[src/rtl/mem_port_arbiter.sv]
// Round-robin arbiter granting one shared memory port to 4 requesters; grants held until release.
// Optional forced release after MAX_HOLD cycles when ARB_TIMEOUT_EN is defined.
module mem_port_arbiter #(
    parameter int MAX_HOLD = 8,
    parameter int CNT_BITS = 8
) (
    input  logic       clk,
    input  logic       rst,
    input  logic [3:0] req,
    input  logic       rel,
    output logic [3:0] grant,
    output logic [1:0] mux_select,
    output logic       busy,
    output logic       expire
);

    typedef enum logic {IDLE, GRANT} state_t;

    state_t              state_reg, state_next;
    logic [3:0]          grant_reg, grant_next;
    logic [1:0]          owner_reg, owner_next;
    logic [1:0]          last_owner_reg, last_owner_next;
    logic [CNT_BITS-1:0] hold_cnt_reg, hold_cnt_next;

    logic [3:0] arb_req;
    logic [1:0] arb_base;
    logic [1:0] win_idx;
    logic [3:0] win_onehot;
    logic       release_now;
    logic       hold_at_max;
    logic       timeout;
    logic       expire_c;

    // First set bit scanning base+1 .. base+4; base itself ends up lowest priority.
    function automatic logic [1:0] rr_pick(input logic [3:0] r, input logic [1:0] base);
        logic [1:0] idx;
        rr_pick = base;
        for (int i = 4; i >= 1; i--) begin
            idx = base + 2'(i);
            if (r[idx]) rr_pick = idx;
        end
    endfunction

    assign release_now = (state_reg == GRANT) && (rel || !req[owner_reg]);
    assign hold_at_max = (hold_cnt_reg == CNT_BITS'(MAX_HOLD - 1));

`ifdef ARB_TIMEOUT_EN
    assign timeout = (state_reg == GRANT) && hold_at_max && !release_now;
`else
    assign timeout = 1'b0;
`endif

    // On a voluntary release the owner is excluded so it cannot immediately win again.
    always_comb begin
        arb_req  = req;
        arb_base = last_owner_reg;
        if (state_reg == GRANT) begin
            arb_base = owner_reg;
            if (release_now) arb_req = req & ~grant_reg;
        end
    end

    assign win_idx = rr_pick(arb_req, arb_base);

    generate
        for (genvar gi = 0; gi < 4; gi++) begin : g_onehot
            assign win_onehot[gi] = (win_idx == 2'(gi));
        end
    endgenerate

    always_comb begin
        state_next      = state_reg;
        grant_next      = grant_reg;
        owner_next      = owner_reg;
        last_owner_next = last_owner_reg;
        hold_cnt_next   = hold_cnt_reg;
        expire_c        = 1'b0;
        case (state_reg)
            IDLE: begin
                if (|req) begin
                    state_next    = GRANT;
                    grant_next    = win_onehot;
                    owner_next    = win_idx;
                    hold_cnt_next = '0;
                end
            end
            GRANT: begin
                if (release_now) begin
                    last_owner_next = owner_reg;
                    if (|arb_req) begin
                        grant_next    = win_onehot;
                        owner_next    = win_idx;
                        hold_cnt_next = '0;
                    end else begin
                        state_next = IDLE;
                        grant_next = 4'b0000;
                    end
                end else if (timeout) begin
                    // Owner still requests, so a sole requester simply wins again.
                    expire_c        = 1'b1;
                    last_owner_next = owner_reg;
                    grant_next      = win_onehot;
                    owner_next      = win_idx;
                    hold_cnt_next   = '0;
                end else if (!hold_at_max) begin
                    hold_cnt_next = hold_cnt_reg + 1'b1;
                end
            end
            default: begin
                state_next = IDLE;
                grant_next = 4'b0000;
            end
        endcase
    end

    always_ff @(posedge clk) begin
        if (rst) begin
            state_reg      <= IDLE;
            grant_reg      <= 4'b0000;
            owner_reg      <= 2'd0;
            last_owner_reg <= 2'd3;
            hold_cnt_reg   <= '0;
        end else begin
            state_reg      <= state_next;
            grant_reg      <= grant_next;
            owner_reg      <= owner_next;
            last_owner_reg <= last_owner_next;
            hold_cnt_reg   <= hold_cnt_next;
        end
    end

    assign grant      = grant_reg;
    assign mux_select = owner_reg;
    assign busy       = (state_reg == GRANT);
    assign expire     = expire_c;

endmodule

[config.mk]
export PLATFORM = asap7
export DESIGN_NAME = mem_port_arbiter
export DESIGN_NICKNAME = d
export VERILOG_FILES = /design/src/rtl/mem_port_arbiter.sv
export SDC_FILE = /design/constraint.sdc
export NUM_CORES = 1
export LEC_CHECK = 0
export BUFFER_PORTS_ARGS = -buffer_cell BUFx2_ASAP7_75t_R
export CAP_MARGIN = 20
export CORE_UTILIZATION = 51
export CORNER = BC
export CTS_BUF_LIST = BUFx4_ASAP7_75t_R BUFx8_ASAP7_75t_R
export DETAILED_ROUTE_END_ITERATION = 10
export HOLD_SLACK_MARGIN = 5.0
export PLACE_DENSITY_LB_ADDON = 0.3
export SLEW_MARGIN = 20
export SYNTH_ARGS = -nofsm -noshare
export SYNTH_HDL_FRONTEND = slang
export SYNTH_SLANG_ARGS = --single-unit
[constraint.sdc]
# times in ps, capacitances in fF
create_clock -name clk -period 210 [get_ports clk]
set_clock_uncertainty 15 [all_clocks]
set_input_delay 31.5 -clock clk [delete_from_list [all_inputs] [get_ports clk]]
set_output_delay 31.5 -clock clk [all_outputs]
set_load 1 [all_outputs]
-- Yosys cells after proc, flatten, opt, wreduce, memory -nomap -nowiden
Cells that the tools add are included.
- register bits after elaboration: 9
- latch bits: 0
- memory bits (writable): 0
- ROM bits: 0
- input bits: 7
- output and inout port bits: 8
- word-level logic and storage cells: 56
- memories: 0
- add/sub/neg operators: 3
- multipliers: 0
- divide/modulo/power cells: 0
- order comparisons: 4
- eq/ne operators: 6
- shift operators: 0
- multiplexer cells: 27
- bitwise logic cells: 3
- reduce and logical (&&, ||, !) cells: 9
- operators by type and width (kind ; count):
    $mux 4 ; 5
    $mux 2 ; 8
    $lt 2x3->1 const B ; 4
    $bmux 1 s2 ; 4
    $pmux 4 s2 ; 1
    $reduce_or 4->1 ; 2
    $mux 1 ; 7
    $add 2x2->2 const B ; 2
    $and 4x4->4 ; 1
    $eq 2x2->1 const B ; 2
    $ne 2x1->1 const B ; 2
    $not 4->4 ; 1
    $pmux 2 s2 ; 1
    $reduce_and 2->1 ; 2
    $reduce_and 3->1 ; 1
    $add 2x1->2 const B ; 1
    $eq 2x1->1 const B ; 1
    $logic_not 2->1 ; 1
    $ne 2x2->1 const B ; 1
    $pmux 1 s2 ; 1
    $logic_and 1x1->1 ; 1
    $logic_not 1->1 ; 1
    $logic_or 1x1->1 ; 1
    $not 1->1 ; 1

-- Depth between registers and ports, before layout
Gate-level depths: netlist (run 1).
- depth in word-level cells: 16
- gate-level depth with buffers: 8
- gate-level depth less buffers: 7

-- Worst setup path after synthesis (run 1)
No wires, ideal clock.
- path type: reg-to-reg
- from: register owner_reg[0], in the netlist mux_select[0]
- to: register grant_reg[0], in the netlist grant[0]
- library setup time: 9.4 ps
- arrival time: 207.8 ps
- slack: -22.2 ps
- cell stages (with the launch flop): 9
- clock period less this slack: 232.2 ps
- cells stage by stage: DFFHQNx1 > AND2x2 > AO21x2 > AO221x2 > BUFx6f > OA21x2 > OA31x2 > OA21x2 > AO32x1
- longest elaborated chain between the ends: 16
- ends and longest elaborated chain (what ; line ; source):
    from (decl) ; 21 ; logic [1:0] owner_reg, owner_next;
    from (signal assigned) ; 126 ; owner_reg <= owner_next;
    $bmux 1 s2 ; 44 ; assign release_now = (state_reg == GRANT) && (rel || !req[owner_reg]);
    $mux 1 (not written as such) ; 44 ;
    $logic_not 1->1 ; 44 ;
    $logic_or 1x1->1 ; 44 ;
    $logic_and 1x1->1 ; 44 ;
    $mux 4 ; 59 ; if (release_now) arb_req = req & ~grant_reg;
    $mux 4 ; 57 ; if (state_reg == GRANT) begin
    $bmux 1 s2 ; 40 ; if (r[idx]) rr_pick = idx;
    $mux 1 (not written as such) ; 40 ;
    $mux 2 (3 in a row) ; 40 ;
    $logic_not 2->1 ; 67 ; assign win_onehot[gi] = (win_idx == 2'(gi));
    $mux 4 ; 90 ; if (|arb_req) begin
    $mux 4 ; 88 ; if (release_now) begin
    $pmux 4 s2 ; 78 ; case (state_reg)
    to (signal assigned) ; 125 ; grant_reg <= grant_next;
    to (decl) ; 20 ; logic [3:0] grant_reg, grant_next;
Parallel ways exist; a longest one is shown, timed or not. The select of a mux whose other input is x is not followed.
A chain may end at the register's enable or synchronous reset.

-- Worst setup path in the final report (run 1)
- from: register owner_reg[0], in the netlist mux_select[0]
- to: register grant_reg[3], in the netlist grant[3]
- longest elaborated chain between the ends: 16
- ends and longest elaborated chain (what ; line):
    $bmux 1 s2 ; 44
    $mux 1 (not written as such) ; 44
    $logic_not 1->1 ; 44
    $logic_or 1x1->1 ; 44
    $logic_and 1x1->1 ; 44
    $mux 4 ; 59
    $mux 4 ; 57
    $bmux 1 s2 ; 40
    $mux 1 (not written as such) ; 40
    $mux 2 (3 in a row) ; 40
    $eq 2x2->1 ; 67
    $mux 4 ; 90
    $mux 4 ; 88
    $pmux 4 s2 ; 78
Parallel ways exist; a longest one is shown, timed or not. The select of a mux whose other input is x is not followed.

==> results of run 1 <==
cells in the final DEF, fill, tap and decap left out, types with 4 or more instances in the layout:
cell type / synthesis / final
BUFx2_ASAP7_75t_R: 1 / 14
AND2x2_ASAP7_75t_R: 5 / 5
BUFx3_ASAP7_75t_R: 0 / 20
DFFHQNx1_ASAP7_75t_R: 9 / 9
NAND2x1_ASAP7_75t_R: 6 / 6
INVx1_ASAP7_75t_R: 9 / 8
AO21x1_ASAP7_75t_R: 4 / 4
BUFx4_ASAP7_75t_R: 0 / 4
AO32x1_ASAP7_75t_R: 5 / 5
OR2x2_ASAP7_75t_R: 5 / 5
OA21x2_ASAP7_75t_R: 5 / 5
cells by family after synthesis:
kind of cell | after synthesis | synth area share (%)
compound gates | 36 | 46.2
flops | 9 | 25.4
buf+inv | 13 | 7.04
other cells | 1 | 0.423
simple gates | 24 | 21.0
routing by layer:
metal | track usage [%] | up-vias | share of wire [%]
M1 | - | 385 | -
M2 | 15.1 | 501 | 33
M3 | 16.0 | 61 | 53
M4 | 2.10 | 12 | 10
M5 | 2.87 | 0 | 3.5
M6 | 0 | 0 | 0
M7 | 0 | - | 0
repair_timing:
item	4_1_cts	5_1_grt
endpoints found under the setup margin	6	9
hold endpoints to repair	5	0
hold buffers	1	0
cloned	0	0
resized for setup	1	3
setup buffers	1	0
pin swaps	7	6
cell usage after synthesis (all sizes together):
cell type,instances,area [sq um]
NAND2,6,0.525
OR2,6,0.554
OA211,3,0.350
OA21,5,0.510
DFFHQN,9,2.62
AO32,5,0.583
AOI211,2,0.350
NOR2,3,0.262
OR4,1,0.102
AND3,1,0.0875
AOI221,3,0.612
OAI21,3,0.350
INV,11,0.510
OA221,1,0.233
AO21,6,0.554
AOI21,1,0.117
AND2,5,0.437
AND4,2,0.204
BUF,2,0.219
AO221,5,0.773
OA31,1,0.219
TIELO,1,0.0437
AO22,1,0.131
worst paths after layout:
| path | endpoint | slack [ps] |
|---|---|---|
| worst min register to register | grant[1] | 33 |
| worst min-delay path | mux_select[0] | 6 |
| worst max register to register | grant[3] | -24 |
| worst max-delay path | grant[3] | -24 |
metrics by stage:
step	utilization [%]	hold WS [ps]	setup WS, ps	setup TNS [ps]
global route	75.6	6.92	-28.8	-159
floorplan	-	11.8	-20.9	-124
global placement	72.0	31.0	-25.7	-136
CTS	75.2	5.86	-23.7	-117
finish	75.6	6.26	-24.1	-117
detailed placement	72.0	31.4	-28.9	-160
area by class of cell:
cell class                 instances  share of cell area (%)
multi-input combinational         60                    48.5
timing repair buffer              35                    20.2
sequential                         9                    18.1
tap                               32                    6.45
inverter                          11                    3.63
clock buffer                       4                    2.82
tie                                1                   0.302
worst max-delay path: cells and delay by family, from the launching register on:
| family | cells | cell delay, ps |
|---|---|---|
| simple gates | 1 | 20 |
| flops | 1 | 46 |
| compound gates | 6 | 149 |
power by group through the flow:
stage,Clock [uW],Sequential (uW),Combinational [uW]
4_1_cts,67.8,88.4,123
3_5_place_dp,0,90.1,119
3_3_place_gp,0,89.8,118
2_1_floorplan,0,88.8,80.9
5_1_grt,70.5,89.2,130
6_report,67.5,88.4,125
==> flow_summary.html, run 1 <==
<table>
<tr><th>Metric</th><th>Value</th></tr>
<tr><th colspan="2">Synthesis</th></tr>
<tr><td>Synthesized netlist cell count</td><td>83</td></tr>
<tr><td>Number of nets produced by synthesis</td><td>90</td></tr>
<tr><td>Post-Synthesis Mean Instance Area</td><td>between 0.1 and 0.15 sq um</td></tr>
<tr><td>Warnings from Yosys</td><td>1</td></tr>
<tr><td>Sequential cell area fraction in the yosys report</td><td>25.4%</td></tr>
<tr><td>Number of register bits inferred by synthesis</td><td>9</td></tr>
<tr><td>Post-synthesis instance area</td><td>10.4 sq um</td></tr>
<tr><td>Number of distinct library cells after synthesis</td><td>28</td></tr>
<tr><th colspan="2">Run</th></tr>
<tr><td>Maxcap violations</td><td>0</td></tr>
<tr><th colspan="2">Placed design</th></tr>
<tr><td>Sum of net half-perimeters after detailed placement</td><td>191 um</td></tr>
<tr><td>Cell area reported after detailed placement</td><td>13.8 sq um</td></tr>
<tr><td>Number of placed instances, taps included</td><td>146</td></tr>
<tr><td>Port Buffers</td><td>13</td></tr>
<tr><td>Weighted congestion reported at the end of routability-driven placement</td><td>0.475</td></tr>
<tr><th colspan="2">Clock tree</th></tr>
<tr><td>H-tree Lvls</td><td>1</td></tr>
<tr><td>Num CTS Buffers</td><td>3</td></tr>
<tr><td>Clock transition at the registers of the reported paths</td><td>10 ps</td></tr>
<tr><td>Clock tree from TritonCTS</td><td>done</td></tr>
<tr><td>Maximum clock path buffer count</td><td>2</td></tr>
<tr><td>Root Buffer Master</td><td>BUFx4_ASAP7_75t_R</td></tr>
<tr><td>Clock latency on the worst-skew pair</td><td>35 ps</td></tr>
<tr><td># clock sinks</td><td>9</td></tr>
<tr><th colspan="2">Finish</th></tr>
<tr><td>FILL cells</td><td>about 110</td></tr>
<tr><td>Max FFs per register</td><td>4</td></tr>
<tr><td>Nets</td><td>128</td></tr>
<tr><td>Multi-input logic area</td><td>7.01 sq um</td></tr>
<tr><td>Final Non-Filler Cells</td><td>152</td></tr>
<tr><td>Area taken by flip-flops and latches</td><td>2.62 sq um</td></tr>
<tr><td>Antenna Diode Count</td><td>0</td></tr>
<tr><td>Post-route standard cell area excluding fillers</td><td>between 10 and 15 sq um</td></tr>
<tr><td>Share of final-layout standard cells stronger than drive strength 1</td><td>56.7%</td></tr>
<tr><td>Area Growth Syn to Fin</td><td>39.7%</td></tr>
<tr><th colspan="2">STA</th></tr>
<tr><td>Endpoints failing setup</td><td>6</td></tr>
<tr><td>Final critical-path required period</td><td>234 ps</td></tr>
<tr><td>Final Max Tran Viols</td><td>0</td></tr>
<tr><td>Endpoints failing hold</td><td>0</td></tr>
<tr><td>Pin slew with the least headroom to its limit</td><td>41.3 ps</td></tr>
<tr><td>Fmax achieved</td><td>4270 MHz</td></tr>
<tr><td>Least setup slack across all paths after layout</td><td>-24.1 ps</td></tr>
<tr><td>Setup repair after global routing missed its margin</td><td>true</td></tr>
<tr><td>Period utilisation layout</td><td>111%</td></tr>
<tr><td>Worst-case headroom to the max-slew limit</td><td>around 87%</td></tr>
<tr><th colspan="2">Routing</th></tr>
<tr><td>Post-detailed-route count of antenna-violating nets</td><td>0</td></tr>
<tr><td>Detail Route M3 WL</td><td>122 um</td></tr>
<tr><td>DRT Wirelength</td><td>around 230 um</td></tr>
<tr><td>Routed length per placed instance</td><td>1.51 um</td></tr>
<tr><td>Number of remaining DRC errors</td><td>0</td></tr>
<tr><td>DR pass1 iterations</td><td>4</td></tr>
<tr><td>DRC marker count from the first detailed-route iteration</td><td>25</td></tr>
<tr><td>Via count</td><td>959</td></tr>
<tr><td>Vias per Instance</td><td>6.31</td></tr>
<tr><td>Routed wire length on M4</td><td>23 um</td></tr>
<tr><td>Detailed-routing wirelength on M2</td><td>75 um</td></tr>
<tr><th colspan="2">Die</th></tr>
<tr><td>Standard-cell row count</td><td>16</td></tr>
<tr><td>Top-level port count</td><td>15</td></tr>
<tr><td>Die span in x</td><td>about 6.5 um</td></tr>
<tr><td>Core outline area</td><td>19.1 sq um</td></tr>
<tr><td>Vert. Die Dim</td><td>6.51 um</td></tr>
<tr><td>Effective utilization at floorplan</td><td>54.1%</td></tr>
<tr><td>Area of the die</td><td>42.3 sq um</td></tr>
<tr><th colspan="2">Critical path</th></tr>
<tr><td>Critical register-to-register path startpoint</td><td>mux_select[0]</td></tr>
<tr><td>WP data arrival</td><td>about 250 ps</td></tr>
<tr><td>Required time worst endpoint</td><td>227 ps</td></tr>
<tr><td>Delay of the slowest critical-path stage</td><td>46 ps</td></tr>
<tr><td>Ordered cell list for the critical path</td><td>AND2x2 &gt; AO21x2 &gt; AO221x2 &gt; OA221x2 &gt; OA21x2 &gt; AO221x1 &gt; AO32x1</td></tr>
<tr><td>R2R depth</td><td>7</td></tr>
<tr><td>Worst Path Max Fanout</td><td>7</td></tr>
<tr><td>Critical path start-end classification</td><td>flip-flop to flip-flop</td></tr>
<tr><td>Standard cell with the maximum stage delay on the critical path</td><td>DFFHQNx1_ASAP7_75t_R</td></tr>
<tr><td>Endpoint class of the critical path</td><td>flip-flop</td></tr>
<tr><td>Startpoint Class</td><td>flip-flop</td></tr>
<tr><td>Critical Path Source</td><td>mux_select[0]</td></tr>
<tr><th colspan="2">Worst hold path</th></tr>
<tr><td>Hold Crit Class</td><td>input pin to flip-flop</td></tr>
<tr><td>Worst min-delay path startpoint</td><td>rst</td></tr>
<tr><td>Cell depth of the worst hold path</td><td>3</td></tr>
<tr><th colspan="2">Outcome</th></tr>
<tr><td>Status</td><td>finished with violations</td></tr>
<tr><td>Violated checks</td><td>negative setup slack</td></tr>
<tr><th colspan="2">GRT</th></tr>
<tr><td>First-pass GRT wire length</td><td>398 um</td></tr>
<tr><td>Pin count of the biggest net entering global routing</td><td>8</td></tr>
<tr><td>Global Route Usage Sum</td><td>7.44%</td></tr>
<tr><td>Number of global-route vias before repair</td><td>973</td></tr>
<tr><td>Total overflow reported by the global router</td><td>0</td></tr>
<tr><th colspan="2">Power</th></tr>
<tr><td>Sequential fraction of design power</td><td>31.5%</td></tr>
<tr><td>Clock share of power</td><td>24.1%</td></tr>
<tr><td>Tot Pwr</td><td>about 280 uW</td></tr>
<tr><td>Leakage dissipation</td><td>approximately 0.0084 uW</td></tr>
<tr><td>Worst IR drop on VDD</td><td>5230 uV</td></tr>
<tr><td>Switching part of the total power</td><td>a little under a third</td></tr>
<tr><td>Power share of the combinational group</td><td>44.4%</td></tr>
<tr><td>Power Dens Cells</td><td>19,400 nW/um^2</td></tr>
<tr><td>Power dissipated by switching net loads</td><td>89.4 uW</td></tr>
<tr><td>Internal power component</td><td>191 uW</td></tr>
</table>
Note: power is estimated with default switching activity, not from simulation.
==> inputs of run 2 (changes only) <==
--- a/config.mk
+++ b/config.mk
@@ -12,7 +12,7 @@
 export CTS_BUF_LIST = BUFx4_ASAP7_75t_R BUFx8_ASAP7_75t_R
 export DETAILED_ROUTE_END_ITERATION = 10
 export HOLD_SLACK_MARGIN = 5.0
-export PLACE_DENSITY_LB_ADDON = 0.3
+export PLACE_DENSITY = 0.77
 export SLEW_MARGIN = 20
 export SYNTH_ARGS = -nofsm -noshare
 export SYNTH_HDL_FRONTEND = slang
==> run 2 against run 1 <==
- the flow still finishes with violations (negative setup slack)
- maximum frequency increased by 1.1%
- non-clock buffer count increased by 2
- first-iteration DRC count increased by 60%
- critical path type unchanged
==> flow_summary.html, run 2 (synthesis gave the netlist of run 1 again) <==
<table>
<tr><th>Metric</th><th>Value</th></tr>
<tr><th colspan="2">Outcome</th></tr>
<tr><td>Status</td><td>finished with violations</td></tr>
<tr><td>Violated checks</td><td>negative setup slack</td></tr>
<tr><th colspan="2">GRT</th></tr>
<tr><td>Number of global-route vias before repair</td><td>973</td></tr>
<tr><td>Pin count of the biggest net entering global routing</td><td>8</td></tr>
<tr><td>Global Route Usage Sum</td><td>7.59%</td></tr>
<tr><td>First-pass GRT wire length</td><td>405 um</td></tr>
<tr><td>Total overflow reported by the global router</td><td>0</td></tr>
<tr><th colspan="2">STA</th></tr>
<tr><td>Total negative setup slack</td><td>-122 ps</td></tr>
<tr><td>Period utilisation layout</td><td>110%</td></tr>
<tr><td>Worst-case headroom to the max-slew limit</td><td>87.1%</td></tr>
<tr><td>Endpoints failing setup</td><td>7</td></tr>
<tr><td>Endpoints failing hold</td><td>0</td></tr>
<tr><td>Least setup slack across all paths after layout</td><td>-21.6 ps</td></tr>
<tr><td>Pin slew with the least headroom to its limit</td><td>~41 ps</td></tr>
<tr><td>Final Max Tran Viols</td><td>0</td></tr>
<tr><td>Fmax achieved</td><td>4320 MHz</td></tr>
<tr><td>Setup repair after global routing missed its margin</td><td>true</td></tr>
<tr><td>Hold_ws</td><td>approximately 7 ps</td></tr>
<tr><td>Final critical-path required period</td><td>between 200 and 250 ps</td></tr>
<tr><th colspan="2">Critical path</th></tr>
<tr><td>Standard cell with the maximum stage delay on the critical path</td><td>DFFHQNx1_ASAP7_75t_R</td></tr>
<tr><td>Delay of the slowest critical-path stage</td><td>45 ps</td></tr>
<tr><td>Required time worst endpoint</td><td>229 ps</td></tr>
<tr><td>Top Family by Delay on Critical Path</td><td>compound AO/OA/AOI/OAI gates</td></tr>
<tr><td>Critical path depth</td><td>7</td></tr>
<tr><td>Setup slack of the worst register-to-register path</td><td>-22 ps</td></tr>
<tr><td>WP data arrival</td><td>roughly 250 ps</td></tr>
<tr><td>Startpoint Class</td><td>flip-flop</td></tr>
<tr><td>Ordered cell list for the critical path</td><td>AND2x2 &gt; AO21x2 &gt; AO221x2 &gt; OA221x2 &gt; OA21x2 &gt; AO221x1 &gt; AO32x1</td></tr>
<tr><td>Worst Path Max Fanout</td><td>7</td></tr>
<tr><td>Endpoint class of the critical path</td><td>flip-flop</td></tr>
<tr><td>Buffers &amp; Inverters on Critical Path</td><td>0</td></tr>
<tr><td>Critical path start-end classification</td><td>flip-flop to flip-flop</td></tr>
<tr><td>R2R depth</td><td>7</td></tr>
<tr><th colspan="2">Routing</th></tr>
<tr><td>Vias per Instance</td><td>~6.6</td></tr>
<tr><td>DR pass1 iterations</td><td>4</td></tr>
<tr><td>Routed length per placed instance</td><td>between 1.5 and 2 um</td></tr>
<tr><td>Top sig layer</td><td>M5</td></tr>
<tr><td>Detailed-routing wirelength on M2</td><td>84 um</td></tr>
<tr><td>DRT Wirelength</td><td>242 um</td></tr>
<tr><td>Detail Route M3 WL</td><td>around 120 um</td></tr>
<tr><td>Routed wire length on M4</td><td>23 um</td></tr>
<tr><td>Number of remaining DRC errors</td><td>0</td></tr>
<tr><td>Post-detailed-route count of antenna-violating nets</td><td>0</td></tr>
<tr><td>Via count</td><td>1,010</td></tr>
<tr><td>DRC marker count from the first detailed-route iteration</td><td>40</td></tr>
<tr><th colspan="2">Clock tree</th></tr>
<tr><td># clock sinks</td><td>9</td></tr>
<tr><td>Clock transition at the registers of the reported paths</td><td>roughly 11 ps</td></tr>
<tr><td>Num CTS Buffers</td><td>3</td></tr>
<tr><td>Maximum clock path buffer count</td><td>2</td></tr>
<tr><td>Root Buffer Master</td><td>BUFx4_ASAP7_75t_R</td></tr>
<tr><td>Clock tree from TritonCTS</td><td>done</td></tr>
<tr><td>Count of cells resized by post-cts repair</td><td>0</td></tr>
<tr><td>Clock latency on the worst-skew pair</td><td>36 ps</td></tr>
<tr><td>H-tree Lvls</td><td>1</td></tr>
<tr><th colspan="2">Run</th></tr>
<tr><td>Maxcap violations</td><td>0</td></tr>
<tr><th colspan="2">Placed design</th></tr>
<tr><td>Number of placed instances, taps included</td><td>145</td></tr>
<tr><td>Port Buffers</td><td>13</td></tr>
<tr><td>Weighted congestion reported at the end of routability-driven placement</td><td>between 0.4 and 0.5</td></tr>
<tr><td>Sum of net half-perimeters after detailed placement</td><td>190 um</td></tr>
<tr><th colspan="2">Die</th></tr>
<tr><td>Vert. Die Dim</td><td>between 6 and 7 um</td></tr>
<tr><td>Area of the die</td><td>roughly 42 sq um</td></tr>
<tr><td>Core outline area</td><td>19.1 sq um</td></tr>
<tr><td>Standard-cell row count</td><td>16</td></tr>
<tr><td>Die span in x</td><td>6.51 um</td></tr>
<tr><td>Effective utilization at floorplan</td><td>54.1%</td></tr>
<tr><td>Top-level port count</td><td>15</td></tr>
<tr><th colspan="2">Worst hold path</th></tr>
<tr><td>Cell depth of the worst hold path</td><td>3</td></tr>
<tr><td>Hold Crit Class</td><td>input pin to flip-flop</td></tr>
<tr><th colspan="2">Finish</th></tr>
<tr><td>Top library cells by usage in the layout, fill and taps aside</td><td>BUFx3_ASAP7_75t_R, BUFx2_ASAP7_75t_R, INVx1_ASAP7_75t_R, DFFHQNx1_ASAP7_75t_R, NAND2x1_ASAP7_75t_R</td></tr>
<tr><td>Max FFs per register</td><td>4</td></tr>
<tr><td>Area taken by flip-flops and latches</td><td>2.62 sq um</td></tr>
<tr><td>Final Non-Filler Cells</td><td>154</td></tr>
<tr><td>Nets</td><td>130</td></tr>
<tr><td>Post-route core utilization</td><td>75.5%</td></tr>
<tr><td>Antenna Diode Count</td><td>0</td></tr>
<tr><td>Multi-input logic area</td><td>6.95 sq um</td></tr>
<tr><td>Most common cell after layout, fill and taps aside</td><td>BUFx3_ASAP7_75t_R</td></tr>
<tr><td>FILL cells</td><td>100</td></tr>
<tr><td>Share of final-layout standard cells stronger than drive strength 1</td><td>between 50% and 60%</td></tr>
<tr><td>Area Growth Syn to Fin</td><td>39.6%</td></tr>
<tr><th colspan="2">Power</th></tr>
<tr><td>Tot Pwr</td><td>roughly 280 uW</td></tr>
<tr><td>Power Dens Cells</td><td>19,100 nW/um^2</td></tr>
<tr><td>Leakage dissipation</td><td>roughly 0.0083 uW</td></tr>
<tr><td>Worst IR drop on VDD</td><td>4570 uV</td></tr>
</table>
[run 2: changes by cell type in the layout (fill, tap and decap cells not counted), sizes merged]
cell | before | now
BUF | 39 | 40
INV | 11 | 12
[run 2: timing repair]
item	CTS	global route
pin swaps	4	4
endpoints found under the hold margin	5	0
hold buffers	2	0
endpoints found under the setup margin	6	8
setup buffers	2	1
[run 2: routing by layer]
layer  track usage, %  vias to the layer above
M6                  0                        0
M3               16.1                       79
M2               15.2                      531
M1                  -                      389
M5               3.48                        0
M4               2.00                       11
M7                  0                        -
[run 2: worst paths after layout]
path                      from                end
max              mux_select[0]           grant[3]
min                        rst               busy
max reg2reg      mux_select[0]           grant[3]
min reg2reg  last_owner_reg[1]  last_owner_reg[1]
[run 2: worst reg2reg max path, stage delays in order (launching register included)]
cell                  delay (ps)
DFFHQNx1_ASAP7_75t_R          45
AND2x2_ASAP7_75t_R            20
AO21x2_ASAP7_75t_R            20
AO221x2_ASAP7_75t_R           35
OA221x2_ASAP7_75t_R           29
OA21x2_ASAP7_75t_R            18
AO221x1_ASAP7_75t_R           25
AO32x1_ASAP7_75t_R            21
[run 2: cell type report]
class / count / area share [%]
Clock buffer: 3 / 2.12
Clock inverter: 1 / 0.404
Tie cell: 1 / 0.303
Inverter: 11 / 3.53
Tap cell: 32 / 6.46
Multi-Input combinational cell: 60 / 48.1
Sequential cell: 9 / 18.2
Timing Repair Buffer: 37 / 20.9
[run 2: where the power goes]
| group | internal, uW | leakage, uW | switching, uW | total [uW] |
|---|---|---|---|---|
| combinational | 68.3 | 0.00666 | 57.9 | 126 |
| clock | 35.5 | 0.000261 | 25.7 | 61.2 |
| sequential | 78.3 | 0.00139 | 9.99 | 88.3 |
| total | 182 | 0.00832 | 93.6 | 276 |
[run 2: through the flow]
stage / worst slack (ps) / instance area (sq um)
after CTS: -21.1 / 14.4
after global placement: -24.4 / 13.7
after detailed placement: -26.2 / 13.7
after global routing: -23.8 / 14.4
final: -21.6 / 14.4
after floorplan: -20.9 / 10.4
==> inputs of run 3 (changes only) <==
--- a/config.mk
+++ b/config.mk
@@ -5,14 +5,15 @@
 export SDC_FILE = /design/constraint.sdc
 export NUM_CORES = 1
 export LEC_CHECK = 0
+export ABC_AREA = 1
 export BUFFER_PORTS_ARGS = -buffer_cell BUFx2_ASAP7_75t_R
 export CAP_MARGIN = 20
-export CORE_UTILIZATION = 51
+export CORE_UTILIZATION = 54
 export CORNER = BC
 export CTS_BUF_LIST = BUFx4_ASAP7_75t_R BUFx8_ASAP7_75t_R
 export DETAILED_ROUTE_END_ITERATION = 10
 export HOLD_SLACK_MARGIN = 5.0
-export PLACE_DENSITY = 0.77
+export PLACE_DENSITY = 0.78
 export SLEW_MARGIN = 20
 export SYNTH_ARGS = -nofsm -noshare
 export SYNTH_HDL_FRONTEND = slang
==> constraint.sdc (replaced) <==
# times in ps, capacitances in fF
create_clock -name clk -period 210 [get_ports clk]
set_clock_uncertainty 15 [all_clocks]
set_input_delay 31.5 -clock clk [delete_from_list [all_inputs] [get_ports clk]]
set_output_delay 31.5 -clock clk [all_outputs]
set_load 0.5 [all_outputs]
==> run 3 against run 2 <==
- the flow still finishes with violations (negative setup slack)
- first-iteration DRC count fell by 57%
- worst setup slack got worse by 33 ps
- area after synthesis rose by 62%
- non-clock buffer count rose by 26
- largest power group unchanged
- core utilization rose by 1.5 points
- synthesized cell count rose by 73%
- global-route usage rose by 1.4 points
- sequential power rose by 16%
- worst hold slack improved by 2.9 ps
- critical path type unchanged
- count of clock-buffer cells in the layout rose by 1
- critical endpoint is now grant[0]
- cell count rose by 58%
- wire length rose by 64%
==> flow_summary.html, run 3 <==
<table>
<tr><th>Metric</th><th>Value</th></tr>
<tr><th colspan="2">Outcome</th></tr>
<tr><td>Status</td><td>finished with violations</td></tr>
<tr><td>Violated checks</td><td>negative setup slack</td></tr>
<tr><th colspan="2">Clock tree</th></tr>
<tr><td># clock sinks</td><td>9</td></tr>
<tr><td>Clock tree from TritonCTS</td><td>done</td></tr>
<tr><td>Maximum clock path buffer count</td><td>2</td></tr>
<tr><td>Root Buffer Master</td><td>BUFx4_ASAP7_75t_R</td></tr>
<tr><td>Clock transition at the registers of the reported paths</td><td>11 ps</td></tr>
<tr><td>H-tree Lvls</td><td>1</td></tr>
<tr><td>Clock latency on the worst-skew pair</td><td>35 ps</td></tr>
<tr><td>Num CTS Buffers</td><td>3</td></tr>
<tr><th colspan="2">Critical path</th></tr>
<tr><td>Top cell by count, worst path</td><td>AOI21x1_ASAP7_75t_R</td></tr>
<tr><td>Top Family by Delay on Critical Path</td><td>compound AO/OA/AOI/OAI gates</td></tr>
<tr><td>Critical path start-end classification</td><td>flip-flop to flip-flop</td></tr>
<tr><td>Startpoint Class</td><td>flip-flop</td></tr>
<tr><td>R2R depth</td><td>13</td></tr>
<tr><td>Critical path depth</td><td>13</td></tr>
<tr><td>Ordered cell list for the critical path</td><td>INVx3 &gt; BUFx6f &gt; AOI21x1 &gt; NAND2x1 &gt; AOI21x1 &gt; OAI21x1 &gt; NAND2x1 &gt; NOR2x1 &gt; NAND2x1 &gt; OAI21x1 &gt; AOI21x1 &gt; OAI21x1 &gt; AOI21x1</td></tr>
<tr><td>Standard cell with the maximum stage delay on the critical path</td><td>DFFHQNx2_ASAP7_75t_R</td></tr>
<tr><td>Endpoint class of the critical path</td><td>flip-flop</td></tr>
<tr><td>WP data arrival</td><td>~280 ps</td></tr>
<tr><td>Critical register-to-register path startpoint</td><td>mux_select[1]</td></tr>
<tr><td>Required time worst endpoint</td><td>220 ps</td></tr>
<tr><td>Setup slack of the worst register-to-register path</td><td>-55 ps</td></tr>
<tr><td>Endpoint of the worst register-to-register path</td><td>grant[0]</td></tr>
<tr><td>Delay of the slowest critical-path stage</td><td>49 ps</td></tr>
<tr><td>Buffers &amp; Inverters on Critical Path</td><td>2</td></tr>
<tr><td>Worst Path Max Fanout</td><td>5</td></tr>
<tr><th colspan="2">Synthesis</th></tr>
<tr><td>Ranking of synthesized cells by area</td><td>DFFHQNx1_ASAP7_75t_R, AOI21x1_ASAP7_75t_R, OAI21x1_ASAP7_75t_R</td></tr>
<tr><td>Post-synthesis instance area</td><td>16.8 sq um</td></tr>
<tr><td>Post-synthesis cell type with the largest combined area</td><td>DFFHQNx1_ASAP7_75t_R</td></tr>
<tr><td>Number of distinct library cells after synthesis</td><td>24</td></tr>
<tr><td>Sequential cell area fraction in the yosys report</td><td>between 10% and 20%</td></tr>
<tr><td>Most repeated cell in the gate-level netlist after synthesis</td><td>INVx1_ASAP7_75t_R</td></tr>
<tr><td>Top-area cell type share of the netlist area</td><td>15.6%</td></tr>
<tr><td>Largest family of logic cells by synthesized area</td><td>compound AO/OA/AOI/OAI gates</td></tr>
<tr><td>Compound-Gate Fraction of Synth Area</td><td>about a third</td></tr>
<tr><td>Synthesized netlist cell count</td><td>~140</td></tr>
<tr><td>Number of register bits inferred by synthesis</td><td>9</td></tr>
<tr><td>Main synth FF type</td><td>DFFHQNx1_ASAP7_75t_R</td></tr>
<tr><td>Adder and majority gate portion of the synthesized area</td><td>0%</td></tr>
<tr><td>Warnings from Yosys</td><td>1</td></tr>
<tr><td>Post-Synthesis Mean Instance Area</td><td>0.117 sq um</td></tr>
<tr><td>Ys async rst share</td><td>0%</td></tr>
<tr><td>Post-synthesis share of cell area spent on xor and xnor gates</td><td>0%</td></tr>
<tr><td>Commonest cells in the netlist</td><td>INVx1_ASAP7_75t_R, AOI21x1_ASAP7_75t_R, NAND2x1_ASAP7_75t_R</td></tr>
<tr><td>Simple-gate share of the synthesized area</td><td>33.0%</td></tr>
<tr><td>Number of nets produced by synthesis</td><td>151</td></tr>
<tr><th colspan="2">Finish</th></tr>
<tr><td>Share of final-layout standard cells stronger than drive strength 1</td><td>44.3%</td></tr>
<tr><td>Area Growth Syn to Fin</td><td>36.3%</td></tr>
<tr><td>Max FFs per register</td><td>4</td></tr>
<tr><td>Top library cells by usage in the layout, fill and taps aside</td><td>BUFx3_ASAP7_75t_R, AOI21x1_ASAP7_75t_R, INVx1_ASAP7_75t_R</td></tr>
<tr><td>FILL cells</td><td>between 100 and 150</td></tr>
<tr><td>Post-route standard cell area excluding fillers</td><td>22.9 sq um</td></tr>
<tr><td>Nets</td><td>211</td></tr>
<tr><td>Most common cell after layout, fill and taps aside</td><td>BUFx3_ASAP7_75t_R</td></tr>
<tr><td>Antenna Diode Count</td><td>0</td></tr>
<tr><th colspan="2">Routing</th></tr>
<tr><td>Routed length per placed instance</td><td>1.64 um</td></tr>
<tr><td>Via count</td><td>between 1,000 and 1,500</td></tr>
<tr><td>Routed wire length on M4</td><td>about 36 um</td></tr>
<tr><td>Vias per Instance</td><td>5.85</td></tr>
<tr><td>Detailed-routing wirelength on M2</td><td>138 um</td></tr>
<tr><td>DRT Wirelength</td><td>398 um</td></tr>
<tr><td>Number of remaining DRC errors</td><td>0</td></tr>
<tr><td>Detail Route M3 WL</td><td>219 um</td></tr>
<tr><td>Post-detailed-route count of antenna-violating nets</td><td>0</td></tr>
<tr><td>DR pass1 iterations</td><td>3</td></tr>
<tr><td>DRC marker count from the first detailed-route iteration</td><td>17</td></tr>
<tr><th colspan="2">Worst hold path</th></tr>
<tr><td>Cell depth of the worst hold path</td><td>3</td></tr>
<tr><td>Hold Path End</td><td>grant[3]</td></tr>
<tr><td>Hold Crit Class</td><td>input pin to flip-flop</td></tr>
<tr><td>Worst min-delay path startpoint</td><td>rst</td></tr>
<tr><th colspan="2">Power</th></tr>
<tr><td>Leakage dissipation</td><td>0.0142 uW</td></tr>
<tr><td>Tot Pwr</td><td>between 600 and 700 uW</td></tr>
<tr><td>Power Dens Cells</td><td>27,200 nW/um^2</td></tr>
<tr><td>Worst IR drop on VDD</td><td>~14,000 uV</td></tr>
<tr><th colspan="2">Run</th></tr>
<tr><td>Maxcap violations</td><td>0</td></tr>
<tr><th colspan="2">Die</th></tr>
<tr><td>Die span in x</td><td>7.58 um</td></tr>
<tr><td>Core outline area</td><td>29.7 sq um</td></tr>
<tr><td>Top-level port count</td><td>15</td></tr>
<tr><td>Vert. Die Dim</td><td>approximately 7.6 um</td></tr>
<tr><td>Area of the die</td><td>57.4 sq um</td></tr>
<tr><td>Effective utilization at floorplan</td><td>between 50% and 60%</td></tr>
<tr><td>Standard-cell row count</td><td>20</td></tr>
<tr><th colspan="2">Placed design</th></tr>
<tr><td>Worst slack, placed</td><td>-61.6 ps</td></tr>
<tr><td>Cell area reported after detailed placement</td><td>20.6 sq um</td></tr>
<tr><td>Port Buffers</td><td>13</td></tr>
<tr><td>Weighted congestion reported at the end of routability-driven placement</td><td>roughly 0.49</td></tr>
<tr><td>Sum of net half-perimeters after detailed placement</td><td>between 200 and 300 um</td></tr>
<tr><th colspan="2">STA</th></tr>
<tr><td>Least setup slack across all paths after layout</td><td>-54.9 ps</td></tr>
<tr><td>Setup repair after global routing missed its margin</td><td>true</td></tr>
<tr><td>Endpoints failing hold</td><td>0</td></tr>
<tr><td>Endpoints failing setup</td><td>9</td></tr>
<tr><td>Final Max Tran Viols</td><td>0</td></tr>
<tr><td>Period utilisation layout</td><td>126%</td></tr>
<tr><td>Total negative setup slack</td><td>-335 ps</td></tr>
<tr><td>Final critical-path required period</td><td>between 200 and 300 ps</td></tr>
<tr><td>Hold_ws</td><td>9.91 ps</td></tr>
<tr><td>Fmax achieved</td><td>about 3800 MHz</td></tr>
<tr><td>Pin slew with the least headroom to its limit</td><td>46.5 ps</td></tr>
<tr><td>Worst-case headroom to the max-slew limit</td><td>85.5%</td></tr>
<tr><th colspan="2">GRT</th></tr>
<tr><td>Number of global-route vias before repair</td><td>1,414</td></tr>
<tr><td>Global Route Usage Sum</td><td>under 10%</td></tr>
<tr><td>Pin count of the biggest net entering global routing</td><td>10</td></tr>
<tr><td>Total overflow reported by the global router</td><td>0</td></tr>
<tr><td>First-pass GRT wire length</td><td>664 um</td></tr>
</table>
## run 3: worst max-delay path by stage
stage | start | endpoint | slack, ps
after floorplan | mux_select[1] | mux_select[0] | -53
after global placement | mux_select[0] | mux_select[0] | -57
after detailed placement | mux_select[0] | mux_select[0] | -62
after CTS | mux_select[1] | grant[2] | -49
after global routing | mux_select[1] | grant[1] | -62
final | mux_select[1] | grant[0] | -55
## run 3: power by group
group	switching [uW]	leakage [uW]	internal, uW	total [uW]
clock	22.9	0.000304	45.1	68.0
sequential	10.4	0.00144	91.5	102
combinational	255	0.0125	198	452
## run 3: per-stage QoR
step,instances,utilization (%)
2_1_floorplan,144,-
3_3_place_gp,224,69.3
3_5_place_dp,224,69.3
4_1_cts,241,76.3
5_1_grt,243,77.1
6_report,243,77.1
## run 3: layout make-up
class / count / area (sq um) / share of cell area, %
Clock buffer: 4 / 0.408 / 1.78
Inverter: 27 / 1.49 / 6.49
Multi-Input combinational cell: 99 / 11.6 / 50.8
Sequential cell: 9 / 2.64 / 11.5
Tap cell: 40 / 1.17 / 5.09
Tie cell: 1 / 0.0437 / 0.191
Timing Repair Buffer: 63 / 5.54 / 24.2
## run 3: tightest hold or removal path: cells and delay by family
| kind | cells | cell delay [ps] |
|---|---|---|
| AOI/OAI and AO/OA | 1 | 8 |
| buffers and inverters | 2 | 31 |
## run 3: routing by layer
layer | vias to the layer above | share of wire, % | track usage [%]
M1 | 576 | - | -
M2 | 757 | 35 | 18.5
M3 | 83 | 55 | 21.1
M4 | 6 | 9.0 | 1.64
M5 | 0 | 1.0 | 1.67
M6 | 0 | 0 | 0
M7 | - | 0 | 0
## run 3: repair_timing
action / 4_1_cts / 5_1_grt
pin swaps: 26 / 15
setup buffers: 13 / 4
cloned: 0 / 0
endpoints found under the setup margin: 7 / 9
endpoints found under the hold margin: 6 / 0
gates resized for setup: 8 / 1
hold buffers: 1 / 0
## run 3: cell families after synthesis
group | count (synthesis)
compound gates | 47
simple gates | 52
flops | 9
buf+inv | 35
other cells | 1
